===== src/rtl/complemento_a_2_pkg.sv =====
// -----------------------------------------------------------------------------
// complemento_a_2_pkg
// Shared constants and helpers for the two's-complement negator.
//   DEFAULT_WIDTH : default operand width
//   MAX_WIDTH     : widest operand supported (helper return width)
//   most_neg(w)   : most-negative w-bit value (1 followed by w-1 zeros)
//   most_pos(w)   : most-positive w-bit value (0 followed by w-1 ones)
// Helpers return MAX_WIDTH bits; callers keep the low w bits.
// -----------------------------------------------------------------------------
package complemento_a_2_pkg;

  localparam int DEFAULT_WIDTH = 4;
  localparam int MAX_WIDTH     = 16;

  localparam logic [MAX_WIDTH-1:0] ONE_FULL = {{(MAX_WIDTH-1){1'b0}}, 1'b1};

  function automatic logic [MAX_WIDTH-1:0] most_neg(input int w);
    return ONE_FULL << (w - 1);
  endfunction

  // Everything below the sign bit set: one less than the most-negative pattern.
  function automatic logic [MAX_WIDTH-1:0] most_pos(input int w);
    return most_neg(w) - ONE_FULL;
  endfunction

endpackage : complemento_a_2_pkg


===== src/rtl/complemento_a_2_twos_neg.sv =====
// -----------------------------------------------------------------------------
// twos_neg
// Purely combinational two's-complement negator.
//   a_i   [WIDTH] : operand, signed two's complement
//   neg_o [WIDTH] : (~a_i + 1) mod 2^WIDTH, or saturated value on overflow
//   ovf_o         : 1 when a_i is the most-negative value
// Build option: define COMPLEMENTO_A_2_SAT_EN to saturate -MIN to MAX
// instead of wrapping back to MIN.
// -----------------------------------------------------------------------------
module twos_neg
  import complemento_a_2_pkg::*;
#(
  parameter int WIDTH = DEFAULT_WIDTH
) (
  input  logic [WIDTH-1:0] a_i,
  output logic [WIDTH-1:0] neg_o,
  output logic             ovf_o
);

  localparam logic [MAX_WIDTH-1:0] MOST_NEG_FULL = most_neg(WIDTH);
  localparam logic [WIDTH-1:0]     MOST_NEG      = MOST_NEG_FULL[WIDTH-1:0];
`ifdef COMPLEMENTO_A_2_SAT_EN
  localparam logic [MAX_WIDTH-1:0] MOST_POS_FULL = most_pos(WIDTH);
  localparam logic [WIDTH-1:0]     MOST_POS      = MOST_POS_FULL[WIDTH-1:0];
`endif
  localparam logic [WIDTH-1:0]     ONE           = {{(WIDTH-1){1'b0}}, 1'b1};

  logic [WIDTH-1:0] neg_raw;

  always_comb begin
    // NOTE: every output of a combinational block gets a default first, so no
    // path can leave it unassigned and infer a latch.
    neg_raw = ~a_i + ONE;
    ovf_o   = (a_i == MOST_NEG);
    neg_o   = neg_raw;
`ifdef COMPLEMENTO_A_2_SAT_EN
    // -MIN is not representable; clamp to MAX instead of wrapping to MIN.
    if (ovf_o) begin
      neg_o = MOST_POS;
    end
`else
    // Wrap: the raw NOT+1 of MIN is MIN itself, so neg_raw already holds it.
`endif
  end

endmodule : twos_neg


===== src/rtl/complemento_a_2.sv =====
// -----------------------------------------------------------------------------
// complemento_a_2
// Registered two's-complement negation of BTN, one clock of latency.
//   clk          : sole clock, rising edge
//   rst          : synchronous, active-high reset
//   BTN   [WIDTH]: operand A, signed two's complement
//   RESULT[WIDTH]: registered -A
//   LED          : registered overflow flag (A was the most-negative value)
//   ZERO         : RESULT is all zeros (decoded from the registered RESULT)
// Build option: COMPLEMENTO_A_2_SAT_EN selects saturation on overflow
// (handled inside twos_neg).
// -----------------------------------------------------------------------------
module complemento_a_2
  import complemento_a_2_pkg::*;
#(
  parameter int WIDTH = DEFAULT_WIDTH
) (
  input  logic             clk,
  input  logic             rst,
  input  logic [WIDTH-1:0] BTN,
  output logic [WIDTH-1:0] RESULT,
  output logic             LED,
  output logic             ZERO
);

  logic [WIDTH-1:0] result_d, result_q;
  logic             led_d, led_q;

  twos_neg #(
    .WIDTH (WIDTH)
  ) u_twos_neg (
    .a_i   (BTN),
    .neg_o (result_d),
    .ovf_o (led_d)
  );

  always_ff @(posedge clk) begin
    // NOTE: registers use non-blocking assignments so every flop samples the
    // pre-edge values, independent of statement order.
    if (rst) begin
      result_q <= '0;
      led_q    <= 1'b0;
    end else begin
      result_q <= result_d;
      led_q    <= led_d;
    end
  end

  // Decoded from the stored value, so it is 1 during reset with no extra flop.
  assign ZERO   = ~|result_q;
  assign RESULT = result_q;
  assign LED    = led_q;

endmodule : complemento_a_2


===== config.mk =====
export PLATFORM = asap7
export DESIGN_NAME = complemento_a_2
export DESIGN_NICKNAME = d
export VERILOG_FILES = /design/src/rtl/complemento_a_2_pkg.sv /design/src/rtl/complemento_a_2_twos_neg.sv /design/src/rtl/complemento_a_2.sv
export SDC_FILE = /design/constraint.sdc
export NUM_CORES = 1
export LEC_CHECK = 0
export BUFFER_PORTS_ARGS = -buffer_cell BUFx2_ASAP7_75t_R
export CORE_AREA = 1 1 5.1 5.3
export CORNER = BC
export CTS_CLUSTER_DIAMETER = 50
export CTS_CLUSTER_SIZE = 28
export DETAILED_ROUTE_END_ITERATION = 10
export DIE_AREA = 0 0 6.1 6.3
export GPL_TIMING_DRIVEN = 0
export PLACE_DENSITY = 0.38
export SKIP_CTS_REPAIR_TIMING = 1
export SLEW_MARGIN = 0
export SYNTH_ARGS = -nofsm -noshare
export SYNTH_HDL_FRONTEND = slang
export SYNTH_SLANG_ARGS = --single-unit

===== constraint.sdc =====
# times in ps, capacitances in fF
create_clock -name clk -period 80 [get_ports clk]
set_input_delay 4 -clock clk [delete_from_list [all_inputs] [get_ports clk]]
set_output_delay 4 -clock clk [all_outputs]
set_load 1 [all_outputs]

==> results of run 1 <==
[flip-flops by register name, indices dropped and copies added, names as in the netlist]
| register | count |
|---|---|
| LED | 1 |
| RESULT | 4 |
[cells by family (layout without fill, tap and decap cells)]
group           after synthesis  after routing  share of synthesized area
simple gates                  7              7                     0.2374
compound gates                1              1                    0.04040
xor+xnor                      2              2                     0.1111
buf+inv                       7             27                     0.1061
flops                         5              5                     0.5051
[stage by stage]
| stage | power [mW] | instances | hold WS [ps] | area (sq um) | setup TNS [ps] |
|---|---|---|---|---|---|
| 6_report | 0.2551 | 72 | -0.2097 | 5.336 | -70.73 |
| 5_1_grt | 0.2627 | 72 | 0.5761 | 5.336 | -90.86 |
| 3_5_place_dp | 0.1444 | 63 | 17.91 | 4.564 | -27.63 |
| 2_1_floorplan | 0.1265 | 22 | 3.462 | 2.887 | -1.702 |
| 3_3_place_gp | 0.1442 | 63 | 17.85 | 4.564 | -27.12 |
| 4_1_cts | 0.2469 | 67 | -10.55 | 4.855 | -68.24 |
[layout make-up]
cell class	count	area, sq um	share of cell area
clock buffers	4	0.2916	0.05464
inverters	7	0.3208	0.06011
multi-input cells	10	1.123	0.2104
flip-flops and latches	5	1.458	0.2732
well taps	30	0.8748	0.1639
repair buffers	16	1.268	0.2377
[final timing paths]
check | from | endpoint | slack, ps
worst max-delay path | RESULT[0] | ZERO | -24
worst min-delay path | rst | RESULT[2] | -0.2
[metal layers]
| layer | GRT usage | wire, um |
|---|---|---|
| M2 | 0.02769 | 16 |
| M3 | 0.01627 | 14 |
| M4 | 0.01376 | 9 |
| M5 | 0.03482 | 6 |
| M6 | 0 | 0 |
| M7 | 0 | 0 |
[power by group]
group	switching, mW	total [mW]	internal (mW)
clock	0.0377	0.103	0.0654
sequential	0.00283	0.103	0.100
combinational	0.0166	0.0489	0.0323
total	0.0572	0.255	0.198
[critical path: stages (launching register included)]
cell      delay [ps]
DFFHQNx1          38
AND4x1            23
BUFx3             13
[cell usage in the layout, fill, tap and decap left out]
cell / instances
AND2x2: 2
AND2x4: 1
AND3x1: 2
AND4x1: 1
BUFx2: 13
BUFx3: 7
DFFHQNx1: 5
INVx1: 6
INVx2: 1
OAI21x1: 1
OR3x1: 1
XOR2x2: 2
==> flow_metrics.tcl, run 1 <==
set metrics [dict create \
    grt_pass1_wl_um 71 \
    die_x_um 6.100 \
    grt_pass1_vias 201 \
    rsz0062_at_grt "yes" \
    hold_viol 1 \
    synth_ff_type "DFFHQNx1" \
    syn_area_per_cell_sq_um 0.1312 \
    failed_checks "hold timing, setup timing" \
    tightest_slew_ps 25.51 \
    clock_sinks 5 \
    fmax_ghz 9.596 \
    synth_area_sq_um 2.887 \
    die_y_um 6.300 \
    drt.antenna.violating_nets 0 \
    start_util 0.1760 \
    cts_max_path_buffers 2 \
    vdd.ir_drop.worst_mv 7.345 \
    layout.nets 49 \
    synthTopCellsByArea "DFFHQNx1 51%, XOR2x2 11%, INVx1 11%" \
    yosysMostFrequentCell "INVx1" \
    first_pass_iters 2 \
    vias 209 \
    cp_max_fo 2 \
    grt.total_usage 0.01751 \
    finalSetupViolCount 6 \
    fillerInstances 93 \
    ys_ff_latch 5 \
    routed_via_density 2.903 \
    worstPathArrival_ps 100 \
    ioPinCount 12 \
    maxSlewHeadroom 0.9203 \
    wl_per_cell_um 0.6389 \
    core_sq_um 16.40 \
    grt_start_max_net_pins 6 \
    post-route-period-util 1.303 \
    cts_buffers 3 \
    finalWirelength_um 46 \
    gp_congestion 0.4577 \
    min_period_ps 104.2 \
    slew_viol_final 0 \
    cap_viol_max_count 0 \
    synth_common_cells "7 x INVx1, 5 x DFFHQNx1, 2 x AND2x2, 2 x AND3x1, 2 x XOR2x2" \
    yosysTopAreaCellShare 0.5051 \
    placementRows 15 \
    synth_cells 22 \
    cts_tree "done" \
    ys_seq_area_frac 0.5051 \
    yosys.area.top_type "DFFHQNx1" \
    worstPathRequired_ps 76 \
    async_flop_share 0 \
    synth_warnings 1 \
    die_area_sq_um 38.43 \
    preCtsSetupSlack_ps -20.52 \
    dp_hpwl_um 38.50 \
    ys_types 9 \
    antennaDiodeCount 0 \
    syn_to_final_growth_pct 84.84 \
    clockRootBuffer "BUFx2" \
    end_kind "primary output" \
    critPathKind "reg2out" \
    crit_path_start_kind "register" \
    holdPathStages 3 \
    leakage_nw 3.032 \
    power.density_nw_per_um2 47810 \
    htreeDepth 1 \
    drtIter0Drc 2 \
    holdWs_ps -0.2097 \
    utilization 0.3253 \
    hold_path_class "in2reg" \
    overflow 0 \
    drive_gt1_frac 0.6190 \
    syn_nets 28 \
    layout_setup_ws_ps -24.21 \
    drc_errors 0 \
    clk_pin_slew_ps 9 \
    status "finished with violations" \
    place.port_buffers 11 \
]
Power figures use the tool's default switching activity.
==> run 2, diff against run 1 <==
--- a/config.mk
+++ b/config.mk
@@ -13,7 +13,7 @@
 export DETAILED_ROUTE_END_ITERATION = 10
 export DIE_AREA = 0 0 6.1 6.3
 export GPL_TIMING_DRIVEN = 0
-export PLACE_DENSITY = 0.38
+export PLACE_DENSITY = 0.36
 export SKIP_CTS_REPAIR_TIMING = 1
 export SLEW_MARGIN = 0
 export SYNTH_ARGS = -nofsm -noshare
==> constraint.sdc (replaced) <==
# times in ps, capacitances in fF
create_clock -name clk -period 115 [get_ports clk]
set_input_delay 5.75 -clock clk [delete_from_list [all_inputs] [get_ports clk]]
set_output_delay 5.75 -clock clk [all_outputs]
set_load 1 [all_outputs]
==> flow_metrics.tcl, run 2 (synthesis gave the netlist of run 1 again) <==
set metrics [dict create \
    maxSlewHeadroom 0.9199 \
    setup_tns_ps 0 \
    die_x_um 6.100 \
    p_comb_frac 0.169 \
    finalWirelength_um 45 \
    vdd.ir_drop.worst_mv 3.999 \
    htreeDepth 1 \
    ioPinCount 12 \
    power.density_nw_per_um2 34020 \
    finalSetupViolCount 0 \
    drc_errors 0 \
    fmax_ghz 9.387 \
    grt.total_usage 0.01809 \
    min_period_ps 106.5 \
    leakage_nw 2.730 \
    rsz0062_at_grt "no" \
    placementRows 15 \
    clk_pin_slew_ps 9 \
    wl_per_cell_um 0.6429 \
    worstPathRequired_ps 109 \
    grt_pass1_vias 207 \
    cts_max_path_buffers 2 \
    crit_start "RESULT[3]" \
    path_cells "AND4x1 > BUFx2" \
    grt_start_max_net_pins 6 \
    slew_viol_final 0 \
    syn_to_final_growth_pct 75.75 \
    cap_viol_max_count 0 \
    hold_viol 0 \
    gp_congestion 0.4577 \
    tightest_slew_ps 25.64 \
    cp_num_cells 2 \
    status "finished, final reports clean" \
    largest_reg_flops 4 \
    cts_buffers 3 \
    end_kind "primary output" \
    drtIter0Drc 2 \
    die_y_um 6.300 \
    critPathKind "reg2out" \
    p_int_mw 0.1337 \
    cts_tree "done" \
    worstPathArrival_ps 101 \
    core_sq_um 16.40 \
    swShare 0.2251 \
    power_frac_seq 0.416 \
    switching_power_mw 0.03885 \
    start_util 0.1760 \
    die_area_sq_um 38.43 \
    antennaDiodeCount 0 \
    vias 195 \
    total_power_mw 0.1726 \
    slowest_stage "DFFHQNx1" \
    crit_end "ZERO" \
    place.port_buffers 11 \
    overflow 0 \
    routed_via_density 2.786 \
    clock_sinks 5 \
    slowest_delay_ps 38 \
    hold_path_class "in2reg" \
    post-route-period-util 0.9263 \
    dp_hpwl_um 38.80 \
    crit_family "flip-flops" \
    cp_max_fo 2 \
    drt.antenna.violating_nets 0 \
    first_pass_iters 2 \
    final_common_cell "BUFx2" \
    grt_pass1_wl_um 74 \
    layout.nets 47 \
    clockRootBuffer "BUFx2" \
    p_clk_frac 0.416 \
    crit_path_start_kind "register" \
    drive_gt1_frac 0.5750 \
    final_cell_mix "18 x BUFx2, 7 x INVx1, 5 x DFFHQNx1" \
    fillerInstances 86 \
    cp.buffers_inverters 1 \
]
run 2: routing by layer:
layer,vias to the layer above,wire (um),share of wire,track usage
M1,100,-,-,-
M2,77,16,0.36,0.03186
M3,14,13,0.29,0.01790
M4,4,9,0.20,0.01261
M5,0,5,0.11,0.03264
M6,0,0,0,0
M7,-,0,0,0
run 2: layout make-up:
class                      instances  area (sq um)  area share
inverter                           7        0.3062     0.06034
tap                               30        0.8748      0.1724
timing repair buffer              14         1.021      0.2011
multi-input combinational         10         1.123      0.2213
sequential                         5         1.458      0.2874
clock buffer                       4        0.2916     0.05747
run 2: how the worst min path moves through the flow:
stage | startpoint | endpoint | cells after the start
6_report | BTN[1] | RESULT[2] | 3
5_1_grt | BTN[1] | RESULT[2] | 3
4_1_cts | BTN[3] | LED | 2
3_5_place_dp | BTN[3] | LED | 2
3_3_place_gp | BTN[3] | LED | 2
2_1_floorplan | BTN[3] | LED | 1
run 2: power groups by stage:
stage,clock network (mW),registers (mW),logic [mW]
floorplan,0,0.0730,0.0150
global placement,0,0.0732,0.0271
detailed placement,0,0.0732,0.0273
CTS,0.0726,0.0718,0.0273
global route,0.0756,0.0719,0.0306
finish,0.0718,0.0717,0.0291
run 2: metrics by stage:
step                cells  hold slack (ps)  worst slack [ps]  area (sq um)  utilization
floorplan              22            5.212             30.53         2.887            -
detailed placement     63            19.28             11.22         4.564       0.2782
global placement       63            19.03             11.96         4.564       0.2782
global route           70           0.8841             5.302         5.074       0.3093
finish                 70           0.4030             8.472         5.074       0.3093
CTS                    67           -9.147             7.548         4.855       0.2960
run 2: tightest hold or removal path: stages:
cell and delay [ps]:
BUFx2 13, OAI21x1 7, AND3x1 11
==> run 3, diff against run 2 <==
--- a/config.mk
+++ b/config.mk
@@ -5,6 +5,7 @@
 export SDC_FILE = /design/constraint.sdc
 export NUM_CORES = 1
 export LEC_CHECK = 0
+export ABC_AREA = 1
 export BUFFER_PORTS_ARGS = -buffer_cell BUFx2_ASAP7_75t_R
 export CORE_AREA = 1 1 5.1 5.3
 export CORNER = BC
@@ -13,7 +14,7 @@
 export DETAILED_ROUTE_END_ITERATION = 10
 export DIE_AREA = 0 0 6.1 6.3
 export GPL_TIMING_DRIVEN = 0
-export PLACE_DENSITY = 0.36
+export PLACE_DENSITY = 0.42
 export SKIP_CTS_REPAIR_TIMING = 1
 export SLEW_MARGIN = 0
 export SYNTH_ARGS = -nofsm -noshare
==> flow_metrics.tcl, run 3 <==
set metrics [dict create \
    status "finished, final reports clean" \
    routed_via_density 3.197 \
    preCtsSetupSlack_ps 33.26 \
    clk_pin_slew_ps 9 \
    vdd.ir_drop.worst_mv 5.793 \
    slowest_stage "DFFHQNx1" \
    die_area_sq_um 38.43 \
    holdWs_ps 1.132 \
    hold_viol 0 \
    drc_errors 0 \
    yosysTopAreaCellShare 0.3906 \
    syn_area_per_cell_sq_um 0.1333 \
    critPathKind "reg2out" \
    post-route-period-util 0.9214 \
    clockRootBuffer "BUFx2" \
    synth_warnings 1 \
    layout.nets 53 \
    placed_area_sq_um 5.409 \
    async_flop_share 0 \
    die_y_um 6.300 \
    ys_ff_latch 5 \
    crit_path_start_kind "register" \
    die_x_um 6.100 \
    fin_cells 76 \
    clock_sinks 5 \
    synthTopCellsByArea "DFFHQNx1 39%, NAND2x2 12%, OAI21x1 6.3%" \
    synth_area_sq_um 3.732 \
    largest_reg_flops 4 \
    m3_wirelength_um 21 \
    setup_tns_ps 0 \
    power.density_nw_per_um2 30050 \
    cts_buffers 3 \
    rsz0062_at_grt "no" \
    cp_max_fo 2 \
    antennaDiodeCount 0 \
    drive_gt1_frac 0.6304 \
    end_kind "primary output" \
    cts_max_path_buffers 2 \
    final_common_cell "BUFx2" \
    layout_setup_ws_ps 9.036 \
    syn_to_final_growth_pct 58.61 \
    drtIter0Drc 0 \
    finalSetupViolCount 0 \
    first_pass_iters 1 \
    holdPathStages 3 \
    wl_per_cell_um 0.7105 \
    slew_viol_final 0 \
    synth_ff_type "DFFHQNx1" \
    dp.cells 69 \
    overflow 0 \
    core_sq_um 16.40 \
    hold_start "BTN[2]" \
    gp_congestion 0.4580 \
    vias 243 \
    leakage_nw 3.246 \
    tightest_slew_ps 20.88 \
    htreeDepth 1 \
    dp_hpwl_um 49 \
    path_cells "AND4x1 > BUFx2" \
    fmax_ghz 9.437 \
    ys_seq_area_frac 0.3906 \
    yosys.area.top_type "DFFHQNx1" \
    ys_types 15 \
    maxSlewHeadroom 0.9347 \
    synth_common_cells "5 x DFFHQNx1, 5 x INVx1, 3 x NAND2x2" \
    start_util 0.2275 \
    place.port_buffers 11 \
    placementRows 15 \
    syn_nets 34 \
    finalWirelength_um 54 \
    grt_start_max_net_pins 5 \
    drt.antenna.violating_nets 0 \
    hold_end "RESULT[2]" \
    final_cell_mix "18 x BUFx2, 5 x DFFHQNx1, 5 x INVx1" \
    min_period_ps 106.0 \
    cts_tree "done" \
    hold_path_class "in2reg" \
    grt_pass1_wl_um 97 \
    ioPinCount 12 \
    m4_wirelength_um 10 \
    slowest_delay_ps 38 \
    worstPathRequired_ps 109 \
    grt_pass1_vias 270 \
    synth_cells 28 \
    fin_area_sq_um 5.919 \
    grt.total_usage 0.02115 \
    cap_viol_max_count 0 \
    worstPathArrival_ps 100 \
    wl_m2_um 18 \
]
==> run 3: changes by cell type in the layout (fill, tap and decap cells not counted), moves of 2 or more <==
cell | before | now
XOR2x2 | 2 | 0
INVx1 | 7 | 5
INVx2 | 0 | 2
NAND2x2 | 0 | 3
AND3x1 | 2 | 0
NOR2x1 | 0 | 2
==> run 3: critical path, delay by kind of cell (launching register included) <==
family | cells | cell delay, ps
buf+inv | 1 | 14
simple gates | 1 | 22
flops | 1 | 38
==> run 3: final cells by class <==
| type | instances | area, sq um |
|---|---|---|
| multi-input cells | 14 | 1.779 |
| repair buffers | 14 | 1.021 |
| inverters | 9 | 0.4957 |
| well taps | 30 | 0.8748 |
| clock buffers | 4 | 0.2916 |
| flip-flops and latches | 5 | 1.458 |
| fillers | 88 | 10.48 |
==> run 3: cell families after synthesis <==
logic type             after synthesis  synth area share
flip-flops                           5            0.3906
AO/OA/AOI/OAI                        2           0.06250
AND/OR/NAND/NOR                     12            0.4141
buffers and inverters                9            0.1328
==> run 3: worst max-delay path by stage <==
stage	slack (ps)	depth (start not counted)	to	start
after floorplan	50	1	ZERO	RESULT[2]
after global placement	34	5	RESULT[3]	BTN[0]
after detailed placement	33	5	RESULT[3]	BTN[0]
after CTS	8	2	ZERO	RESULT[3]
after global routing	5	2	ZERO	RESULT[3]
final	9	2	ZERO	RESULT[3]
==> run 3: through the flow <==
stage | utilization | total power, mW
final | 0.3609 | 0.1779
after global routing | 0.3609 | 0.1853
after CTS | 0.3476 | 0.1774
after detailed placement | 0.3298 | 0.1068
after global placement | 0.3298 | 0.1065
after floorplan | - | 0.09207
==> run 3: layer usage <==
metal  global-route usage  up-vias  share of wire
M1                      -      116              -
M7                      0        -              0
M2                0.03677      108           0.33
M6                      0        0              0
M5                0.01959        0          0.037
M3                0.03011       16           0.39
M4                0.02179        3           0.19
==> run 3: power by group <==
part,switching (mW),internal (mW),total [mW]
clock network,0.0253,0.0455,0.0708
registers,0.00189,0.0693,0.0712
logic,0.0177,0.0182,0.0359
total,0.0449,0.133,0.178
